<file path="src/rtl/spi_reg_reader.sv">
// SPI mode-0 read engine for the nRF24L01: one command byte out, then 1..32 data bytes in.
// STATUS and each data byte are presented with one-cycle strobes; csn low for SETUP+(N+1)*16*CLK_DIV+HOLD cycles.
module spi_reg_reader #(
    parameter int CLK_DIV   = 2,
    parameter int CSN_SETUP = 1,
    parameter int CSN_HOLD  = 1
) (
    input  logic       clk_10,
    input  logic       rst,
    input  logic       start_rd,
    input  logic [7:0] cmd_byte,
    input  logic [5:0] rd_len,
    input  logic       miso,
    output logic       sck,
    output logic       mosi,
    output logic       csn,
    output logic [7:0] status_out,
    output logic       status_valid,
    output logic [7:0] rx_data,
    output logic       rx_valid,
    output logic       busy,
    output logic       done_rd
);
    localparam int CW = 16;

    typedef enum logic [1:0] {S_IDLE, S_SETUP, S_SHIFT, S_HOLD} state_t;

    state_t        r_state;
    state_t        w_state_nxt;
    logic [CW-1:0] r_cnt;
    logic          r_phase;
    logic [2:0]    r_bit;
    logic [5:0]    r_byte;
    logic [5:0]    r_len;
    logic [7:0]    r_cmd;
    logic [7:0]    r_shift;

    logic [CW-1:0] w_limit;
    logic          w_cnt_end;
    logic          w_accept;
    logic          w_rise;
    logic          w_fall;
    logic          w_byte_end;
    logic          w_last_byte;
    logic          w_hold_end;
    logic [5:0]    w_len_clamped;

    always_ff @(posedge clk_10 or posedge rst) begin
        if (rst) r_state <= S_IDLE;
        else     r_state <= w_state_nxt;
    end

    always_comb begin
        w_state_nxt = r_state;
        case (r_state)
            S_IDLE:  if (start_rd)    w_state_nxt = S_SETUP;
            S_SETUP: if (w_cnt_end)   w_state_nxt = S_SHIFT;
            S_SHIFT: if (w_last_byte) w_state_nxt = S_HOLD;
            S_HOLD:  if (w_cnt_end)   w_state_nxt = S_IDLE;
            default:                  w_state_nxt = S_IDLE;
        endcase
    end

    // One shared counter times the setup gap, each SCK half-period and the hold gap.
    always_comb begin
        w_limit = '0;
        case (r_state)
            S_SETUP: w_limit = CW'(CSN_SETUP - 1);
            S_SHIFT: w_limit = CW'(CLK_DIV - 1);
            S_HOLD:  w_limit = CW'(CSN_HOLD - 1);
            default: w_limit = '0;
        endcase
        w_cnt_end   = (r_cnt == w_limit);
        w_accept    = (r_state == S_IDLE) && start_rd;
        w_rise      = (r_state == S_SHIFT) && !r_phase && w_cnt_end;
        w_fall      = (r_state == S_SHIFT) && r_phase && w_cnt_end;
        w_byte_end  = w_fall && (r_bit == 3'd7);
        w_last_byte = w_byte_end && (r_byte == r_len);
        w_hold_end  = (r_state == S_HOLD) && w_cnt_end;
        if (rd_len == 6'd0)       w_len_clamped = 6'd1;
        else if (rd_len > 6'd32)  w_len_clamped = 6'd32;
        else                      w_len_clamped = rd_len;
    end

    always_ff @(posedge clk_10 or posedge rst) begin
        if (rst) begin
            r_cnt        <= '0;
            r_phase      <= 1'b0;
            r_bit        <= '0;
            r_byte       <= '0;
            r_len        <= '0;
            r_cmd        <= '0;
            r_shift      <= '0;
            sck          <= 1'b0;
            mosi         <= 1'b0;
            csn          <= 1'b1;
            status_out   <= '0;
            status_valid <= 1'b0;
            rx_data      <= '0;
            rx_valid     <= 1'b0;
            busy         <= 1'b0;
            done_rd      <= 1'b0;
        end else begin
            status_valid <= 1'b0;
            rx_valid     <= 1'b0;
            done_rd      <= 1'b0;

            if (w_cnt_end) r_cnt <= '0;
            else           r_cnt <= r_cnt + CW'(1);

            if (w_accept) begin
                r_cmd   <= cmd_byte;
                r_len   <= w_len_clamped;
                r_byte  <= '0;
                r_bit   <= '0;
                r_phase <= 1'b0;
                csn     <= 1'b0;
                busy    <= 1'b1;
                mosi    <= cmd_byte[7];
            end

            if (w_rise) begin
                sck     <= 1'b1;
                r_phase <= 1'b1;
                r_shift <= {r_shift[6:0], miso};
            end

            // Ones are shifted in behind the command so data bytes send 0xFF dummies.
            if (w_fall) begin
                sck     <= 1'b0;
                r_phase <= 1'b0;
                r_bit   <= r_bit + 3'd1;
                r_cmd   <= {r_cmd[6:0], 1'b1};
                mosi    <= w_last_byte ? 1'b0 : r_cmd[6];
            end

            if (w_byte_end) begin
                r_byte <= r_byte + 6'd1;
                if (r_byte == 6'd0) begin
                    status_out   <= r_shift;
                    status_valid <= 1'b1;
                end else begin
                    rx_data  <= r_shift;
                    rx_valid <= 1'b1;
                end
            end

            if (w_hold_end) begin
                csn     <= 1'b1;
                busy    <= 1'b0;
                done_rd <= 1'b1;
            end
        end
    end
endmodule

</file>
<file path="config.mk">
export PLATFORM = asap7
export DESIGN_NAME = spi_reg_reader
export DESIGN_NICKNAME = d
export VERILOG_FILES = /design/src/rtl/spi_reg_reader.sv
export SDC_FILE = /design/constraint.sdc
export NUM_CORES = 1
export LEC_CHECK = 0
export ABC_AREA = 1
export BUFFER_PORTS_ARGS = -buffer_cell BUFx4_ASAP7_75t_R
export CAP_MARGIN = 0
export CORE_UTILIZATION = 35
export CORNER = WC
export CTS_CLUSTER_SIZE = 40
export DETAILED_ROUTE_END_ITERATION = 12
export PLACE_DENSITY_LB_ADDON = 0.2
export SYNTH_ARGS = -nofsm -noshare
export SYNTH_HDL_FRONTEND = slang
export SYNTH_SLANG_ARGS = --single-unit
</file>
<file path="constraint.sdc">
# times in ps, capacitances in fF
create_clock -name clk_10 -period 610 [get_ports clk_10]
set_clock_uncertainty 20 [all_clocks]
set_input_delay 30.5 -clock clk_10 [delete_from_list [all_inputs] [get_ports clk_10]]
set_output_delay 30.5 -clock clk_10 [all_outputs]
set_load 0.5 [all_outputs]
</file>
==> results of run 1 <==
-- final timing paths --
| kind | startpoint | endpoint | slack [ps] | cells past startpoint |
|---|---|---|---|---|
| min reg2reg | r_cmd[2] | r_cmd[2] | 61 | 1 |
| min in group asynchronous | rst | rx_data[1] | 28 | 4 |
| max reg2reg | r_cnt[0] | rx_data[1] | 103 | 8 |
| max | r_cnt[0] | rx_data[1] | 103 | 8 |
| min | rd_len[5] | r_len[5] | 6 | 4 |
| max in group asynchronous | rst | r_cmd[3] | 375 | 5 |
-- cell usage in the layout, fill, tap and decap left out, types with 11 or more instances in the layout --
cell type,count
NAND2x1,20
DFFASRHQNx1,72
XOR2x2,18
AOI21x1,13
TIEHIx1,72
AO21x1,12
NAND2x2,13
BUFx2,40
OAI21x1,58
BUFx4,49
NOR2x1,24
INVx1,56
AND2x2,11
-- area by class of cell --
class	count	area [sq um]	share of cell area, %
sequential	72	27.3	38.3
multi-input combinational	222	26.2	36.7
timing repair buffer	81	7.09	9.93
tie	72	3.15	4.41
inverter	64	2.96	4.15
tap	94	2.74	3.84
clock buffer	13	1.68	2.35
clock inverter	3	0.248	0.347
-- state kept, by name, summed over array words and instances (netlist names), 2 cells and up --
name / flops
rx_data: 8
r_len: 6
r_cnt: 16
r_cmd: 7
r_state: 2
r_shift: 8
r_byte: 6
status_out: 8
r_bit: 3
-- routing by layer --
layer	vias up	GRT usage, %
M1	1392	-
M2	2006	13.8
M3	104	11.2
M4	37	1.88
M5	0	2.44
M6	0	0
M7	-	0
-- critical path: cells and delay by family, from the launching register on --
kind | cells | cell delay (ps)
buffers and inverters | 2 | 118
AO/OA/AOI/OAI | 3 | 74
AND/OR/NAND/NOR | 3 | 122
flip-flops | 1 | 135
-- through the flow --
stage / cells / power [mW] / setup WS [ps]
finish: 621 / 0.400 / 103
global route: 621 / 0.418 / 80.3
global placement: 569 / 0.314 / 112
CTS: 613 / 0.403 / 99.3
floorplan: 437 / 0.291 / 119
detailed placement: 569 / 0.316 / 103
-- power groups by stage --
stage,Clock (mW),Combinational (mW),Sequential (mW)
2_1_floorplan,0,0.127,0.165
3_3_place_gp,0,0.145,0.169
3_5_place_dp,0,0.147,0.170
4_1_cts,0.0830,0.153,0.167
5_1_grt,0.0867,0.161,0.170
6_report,0.0814,0.152,0.167
-- cells by family (layout without fill, tap and decap cells) --
kind of cell,after synthesis,count (layout),synth area share (%)
compound gates,95,95,18.9
xor+xnor,21,21,5.92
buf+inv,71,161,6.26
flops,72,72,47.8
other cells,1,72,0.0766
simple gates,106,106,21.0
-- repair_timing --
action | in CTS | in global routing
endpoints found under the hold margin | 57 | 8
hold buffers | 28 | 8
setup endpoints to repair | 0 | 0
==> impl_metrics.json, run 1 <==
{
  "synthTopCellsByCount": "DFFASRHQNx1, OAI21x1, INVx1",
  "synth-seq-cells": 72,
  "grt_max_degree": 47,
  "clock_path_buffers": 2,
  "hold_violations": 0,
  "insertion_delay_ps": 93,
  "dp_hpwl_microns": 712,
  "syn_avg_cell_area_sq_um": 0.156,
  "slew-limit-headroom_pct": 33.2,
  "dpl_cell_area_sq_um": 66.8,
  "critPathMaxFanout": 16,
  "via_count": 3539,
  "core_area_sq_um": 162,
  "gp_congestion": 0.526,
  "worstSetupStartpointType": "register",
  "area_growth_pct": 24.9,
  "holdWs_ps": 5.93,
  "min_path_type": "input pin to register",
  "ant_nets": 0,
  "floorplan.initialDensity_pct": 35.3,
  "clockRootBuffer": "BUFx4",
  "wl_m2_microns": 389,
  "grt_pass1_vias": 3375,
  "postCtsSetupBuffers": 0,
  "first_pass_iters": 4,
  "grt_util_all_layers_pct": 5.94,
  "worst_ir_drop_vdd_mv": 1.55,
  "ys_seq_area_share_pct": 47.8,
  "grt_setup_unrepaired": "false",
  "drcViolationCount": 0,
  "drive_above_1_share_pct": 32.8,
  "cts.htree.levels": 3,
  "power_frac_clock_pct": 20.4,
  "cpMostUsedCell": "OAI21x1",
  "cp_cell_sequence": "INVx2, AOI21x1, NOR2x2, NOR3x2, NAND3x1, BUFx3, OAI21x1, OAI21x1",
  "synth_cells": 366,
  "p_leak_nw": 752,
  "yosys-top-cells-area": "DFFASRHQNx1, OAI21x1, XOR2x2",
  "fmax_ghz": 1.97,
  "worstMarginPinSlew_ps": 214,
  "drt_first_iter_violations": 60,
  "period_share_pct": 83.1,
  "synth_top_cell_by_area": "DFFASRHQNx1",
  "outcome": "complete, no violations",
  "vias_per_cell": 5.70,
  "wl_microns": 959,
  "ys.flop_type": "DFFASRHQNx1",
  "pwr-share-seq_pct": 41.6,
  "die-area_sq_um": 218,
  "wl_m3_microns": 474,
  "io_pins": 41,
  "grt_pass1_wl_microns": 1630,
  "num-fill-cells": 815,
  "final_util_pct": 44.1,
  "antenna_cells": 0,
  "maxCapViolations": 0,
  "cts_sinks": 72,
  "top_layer": "M5",
  "critPathArrivalTime_ps": 549,
  "yosys_warnings": 1,
  "cts_resized": 0,
  "nets": 540,
  "dr_wl_m4_microns": 59,
  "min_period_ps": 507,
  "netlist_area_sq_um": 57.1,
  "yosysTopAreaCellShare_pct": 47.8,
  "critical_path_required_ps": 651,
  "synth_cell_types": 32,
  "die_w_microns": 14.8,
  "worst_path_largest_cell_delay_ps": 135,
  "gr-total-overflow": 0,
  "cts_tree": "built",
  "synth_most_common_cell": "DFFASRHQNx1",
  "rows": 47,
  "p_int_mw": 0.243,
  "end_kind": "register",
  "numCtsBuffers": 9,
  "critPathSlowestCell": "DFFASRHQNx1",
  "p_sw_share_pct": 39.0,
  "ys_async_sr_fraction_pct": 100,
  "setup-violations-final": 0,
  "p_comb_share_pct": 38.0,
  "critPathKind": "register to register",
  "path_clk_slew_ps": 34,
  "fin_area_sq_um": 71.3,
  "power_switching_mw": 0.156,
  "slew_violations": 0,
  "avgRoutedWirePerCell_microns": 1.54,
  "finalSetupTns_ps": 0,
  "pwr_density_cell_nw_per_um2": 5610,
  "io_buffers": 40,
  "die_y_microns": 14.8
}
No activity file was read; power rests on OpenSTA's default activity.
==> inputs of run 2 (changes only) <==
clock period = 420 ps   (was 610 ps; I/O delays follow)
==> impl_metrics.json, run 2 (synthesized netlist as in run 1, its figures left out) <==
{
  "io_buffers": 40,
  "worst_ir_drop_vdd_mv": 2.12,
  "critPathSlowestCell": "DFFASRHQNx1",
  "first_pass_iters": 3,
  "die_y_microns": 14.8,
  "die_w_microns": 14.8,
  "finalSetupTns_ps": -111,
  "final_common_cell": "BUFx2",
  "grt_setup_unrepaired": "true",
  "holdWs_ps": 9.24,
  "violations": "setup timing",
  "slew-limit-headroom_pct": 40.1,
  "critPathKind": "register to register",
  "drive_above_1_share_pct": 40.3,
  "power_mw": 0.604,
  "pwr-share-seq_pct": 38.5,
  "finalWorstSetupSlack_ps": -9.71,
  "avgRoutedWirePerCell_microns": 1.49,
  "clock_path_buffers": 2,
  "p_comb_share_pct": 44.2,
  "die-area_sq_um": 218,
  "cts.htree.levels": 3,
  "period_share_pct": 102,
  "vias_per_cell": 5.56,
  "core_area_sq_um": 162,
  "worstSetupStartpointType": "register",
  "fin_area_sq_um": 76.4,
  "worst_path_largest_cell_delay_ps": 121,
  "io_pins": 41,
  "pwr_density_cell_nw_per_um2": 7900,
  "worstMarginPinSlew_ps": 192,
  "reg2reg_slack_ps": -10,
  "end_kind": "register",
  "cts_sinks": 72,
  "dp_worst_setup_slack_ps": -12.1,
  "largest_register_ffs": 16,
  "critPathArrivalTime_ps": 468,
  "wl_m3_microns": 526,
  "slew_violations": 0,
  "via_count": 3728,
  "dp.cells": 608,
  "drcViolationCount": 0,
  "drt_first_iter_violations": 73,
  "rows": 47,
  "p_leak_nw": 858,
  "gr-total-overflow": 0,
  "dr_wl_m4_microns": 45,
  "critical_path_required_ps": 459,
  "insertion_delay_ps": 93,
  "grt_util_all_layers_pct": 6.23,
  "floorplan.initialDensity_pct": 35.3,
  "final_cell_mix": "BUFx2, DFFASRHQNx1, TIEHIx1",
  "dp_hpwl_microns": 752,
  "hold_violations": 0,
  "nets": 590,
  "min_path_type": "input pin to register",
  "min_period_ps": 430,
  "clockRootBuffer": "BUFx4",
  "cpMostUsedCell": "OAI21x1",
  "critPathMaxFanout": 21,
  "area_growth_pct": 33.8,
  "maxCapViolations": 0,
  "wl_m2_microns": 398,
  "dpl_cell_area_sq_um": 70.1,
  "path_clk_slew_ps": 34,
  "numCtsBuffers": 9,
  "outcome": "complete, but fails checks",
  "cp_cell_sequence": "NAND2x2, NOR2x1, NAND2x1, NOR3x2, NAND3x2, BUFx12f, OAI21x1, OAI21x1",
  "largest-register": "r_cnt",
  "power_switching_mw": 0.239,
  "wl_microns": 1000,
  "final_cells": 670,
  "fmax_ghz": 2.33,
  "ant_nets": 0,
  "antenna_cells": 0,
  "grt_pass1_vias": 3755,
  "grt_max_degree": 40,
  "gp_congestion": 0.531,
  "top_layer": "M5",
  "grt_pass1_wl_microns": 1710,
  "power_frac_clock_pct": 17.3,
  "p_int_mw": 0.364,
  "setup-violations-final": 23,
  "final_util_pct": 47.2,
  "cts_tree": "built",
  "p_sw_share_pct": 39.6
}
## run 2: cell types whose count changed in the layout (fill, tap and decap cells not counted), sizes merged
cell  previous run  this run
BUF             94       142
INV             67        68
## run 2: what timing repair did
item,CTS,global route
hold buffers,36,1
hold endpoints to repair,52,1
setup buffers,3,7
pin swaps,16,19
setup endpoints to repair,38,57
gates resized for setup,13,3
## run 2: power by group through the flow
stage               logic (mW)  clock network [mW]  registers, mW
floorplan                0.184                   0          0.238
global placement         0.244                   0          0.237
detailed placement       0.246                   0          0.238
CTS                      0.258               0.108          0.234
global route             0.282               0.113          0.236
finish                   0.267               0.105          0.232
## run 2: path summary, 6_finish.rpt
path,depth (start not counted),from,endpoint
max,8,r_cnt[3],rx_data[0]
min,5,rd_len[5],r_len[5]
max in group asynchronous,5,rst,r_shift[6]
min in group asynchronous,4,rst,r_cmd[3]
max reg2reg,8,r_cnt[3],rx_data[0]
min reg2reg,1,r_cmd[4],r_cmd[4]
## run 2: critical path, delay by kind of cell, from the launching register on
kind	cells	cell delay, ps
simple gates	5	169
flops	1	121
buf+inv	1	44
compound gates	2	38
## run 2: area by class of cell
type / count / area [sq um]
Fill cell: 820 / 85.4
Sequential cell: 72 / 27.3
Multi-Input combinational cell: 222 / 27.1
Timing Repair Buffer: 131 / 11.4
Tie cell: 72 / 3.15
Inverter: 64 / 2.97
Tap cell: 94 / 2.74
Clock buffer: 11 / 1.30
Clock inverter: 4 / 0.335
## run 2: layer usage
layer / global-route usage [%] / up-vias
M1: - / 1487
M3: 12.8 / 98
M4: 2.09 / 39
M2: 13.5 / 2104
M7: 0 / -
M6: 0 / 0
M5: 2.15 / 0
==> inputs of run 3 (changes only) <==
CELL_PAD_IN_SITES_DETAIL_PLACEMENT = 1   (was unset)
CELL_PAD_IN_SITES_GLOBAL_PLACEMENT = 1   (was unset)
==> impl_metrics.json, run 3 (synthesized netlist as in run 1, its figures left out) <==
{
  "outcome": "complete, but fails checks",
  "violations": "setup timing",
  "gr-total-overflow": 0,
  "dpl_cell_area_sq_um": 70.2,
  "fmax_ghz": 2.31,
  "power_frac_clock_pct": 18.0,
  "cts_tree": "built",
  "p_int_mw": 0.371,
  "slew_violations": 0,
  "critPathMaxFanout": 7,
  "avgRoutedWirePerCell_microns": 1.68,
  "critPathSlowestCell": "DFFASRHQNx1",
  "end_kind": "register",
  "min-delay-start": "rd_len[5]",
  "crit_family": "simple AND/OR/NAND/NOR gates",
  "power_switching_mw": 0.243,
  "min_to": "r_len[5]",
  "via_count": 3842,
  "critical_path_required_ps": 463,
  "nets": 600,
  "min_period_ps": 433,
  "critPathKind": "register to register",
  "core_area_sq_um": 162,
  "die_w_microns": 14.8,
  "rows": 47,
  "grt_max_degree": 40,
  "cp_num_cells": 9,
  "cts.htree.levels": 3,
  "p_sw_share_pct": 39.5,
  "numCtsBuffers": 9,
  "whs_path_depth": 5,
  "drt_first_iter_violations": 71,
  "clockRootBuffer": "BUFx4",
  "cp_cell_sequence": "BUFx3, NAND2x2, NOR2x2, NAND2x2, NOR2x2, NAND2x2, NOR2x2, OR3x1, NAND2x2",
  "pwr_density_cell_nw_per_um2": 7960,
  "worstMarginPinSlew_ps": 190,
  "drive_above_1_share_pct": 40.9,
  "largest_register_ffs": 16,
  "final_cell_mix": "BUFx2, DFFASRHQNx1, TIEHIx1",
  "hold_violations": 0,
  "grt_setup_unrepaired": "true",
  "setup-violations-final": 28,
  "worst_path_largest_cell_delay_ps": 109,
  "r2r_cells": 9,
  "dp_hpwl_microns": 830,
  "period_share_pct": 103,
  "ant_nets": 0,
  "worst_ir_drop_vdd_mv": 2.17,
  "grt_pass1_wl_microns": 1870,
  "vias_per_cell": 5.64,
  "path_clk_slew_ps": 35,
  "p_comb_share_pct": 44.0,
  "min_path_type": "input pin to register",
  "clock_path_buffers": 2,
  "cpMostUsedCell": "NAND2x2",
  "slew-limit-headroom_pct": 40.7,
  "finalWorstSetupSlack_ps": -12.6,
  "drcViolationCount": 0,
  "die_y_microns": 14.8,
  "gp_congestion": 0.510,
  "p_leak_nw": 887,
  "wl_microns": 1150,
  "area_growth_pct": 35.4,
  "first_pass_iters": 2,
  "worstSetupStartpointType": "register",
  "antenna_cells": 0,
  "reg2reg_to": "r_phase",
  "pwr-share-seq_pct": 38.1,
  "insertion_delay_ps": 93,
  "dp_worst_setup_slack_ps": -15.5,
  "cts_sinks": 72,
  "grt_pass1_vias": 3805,
  "grt_util_all_layers_pct": 6.97,
  "critPathLaunch": "r_cnt[4]",
  "final_common_cell": "BUFx2",
  "crit-reg2reg-launch": "r_cnt[4]",
  "crit_buf_inv": 1,
  "fin_area_sq_um": 77.3,
  "maxCapViolations": 0,
  "die-area_sq_um": 218,
  "num-fill-cells": 1070,
  "floorplan.initialDensity_pct": 35.3,
  "reg2reg_slack_ps": -13,
  "io_buffers": 40,
  "largest-register": "r_cnt",
  "critPathArrivalTime_ps": 475,
  "io_pins": 41
}
-- run 3: through the flow --
stage	hold slack [ps]	TNS (ps)	cells	power [mW]	util, %
floorplan	5.41	-203	437	0.422	-
global placement	47.9	-178	606	0.483	43.4
detailed placement	49.8	-343	606	0.487	43.4
CTS	11.4	-187	669	0.613	46.9
global route	3.45	-882	681	0.644	47.8
finish	9.36	-129	681	0.615	47.8
-- run 3: worst max-delay path by stage --
stage            endpoint  slack, ps
2_1_floorplan     r_phase        -21
3_3_place_gp   rx_data[0]        -12
3_5_place_dp   rx_data[0]        -15
4_1_cts        rx_data[0]        -14
5_1_grt           r_phase        -29
6_report          r_phase        -13
-- run 3: routing by layer --
layer  wire (microns)  GRT usage [%]  vias up
M7                  0              0        -
M3                597           14.3       96
M4                 51           1.75       40
M2                458           15.3     2195
M6                  0              0        0
M5                 37           2.69        0
M1                  -              -     1511
-- run 3: what timing repair did --
action / CTS / global route
hold buffers: 38 / 0
setup buffers: 8 / 10
gates resized for setup: 9 / 9
cloned: 1 / 2
pin swaps: 11 / 12
endpoints found under the setup margin: 52 / 56
endpoints found under the hold margin: 52 / 0
-- run 3: final cells by class --
cell class                      count  area [sq um]  share of cell area (%)
Clock inverter                      3         0.277                   0.358
Inverter                           64          2.97                    3.85
Multi-Input combinational cell    224          27.2                    35.1
Sequential cell                    72          27.3                    35.3
Clock buffer                       13          1.47                    1.90
Tie cell                           72          3.15                    4.07
Timing Repair Buffer              139          12.2                    15.8
Tap cell                           94          2.74                    3.55
-- run 3: power groups by stage --
stage / Sequential (mW) / Combinational [mW] / Clock (mW)
2_1_floorplan: 0.238 / 0.184 / 0
3_3_place_gp: 0.239 / 0.244 / 0
3_5_place_dp: 0.240 / 0.247 / 0
4_1_cts: 0.236 / 0.264 / 0.113
5_1_grt: 0.238 / 0.286 / 0.120
6_report: 0.234 / 0.270 / 0.110
-- run 3: worst reg2reg max path, delay by kind of cell (launching register included) --
| kind | cells | stage delay (ps) |
|---|---|---|
| buf+inv | 1 | 44 |
| flops | 1 | 109 |
| simple gates | 8 | 231 |
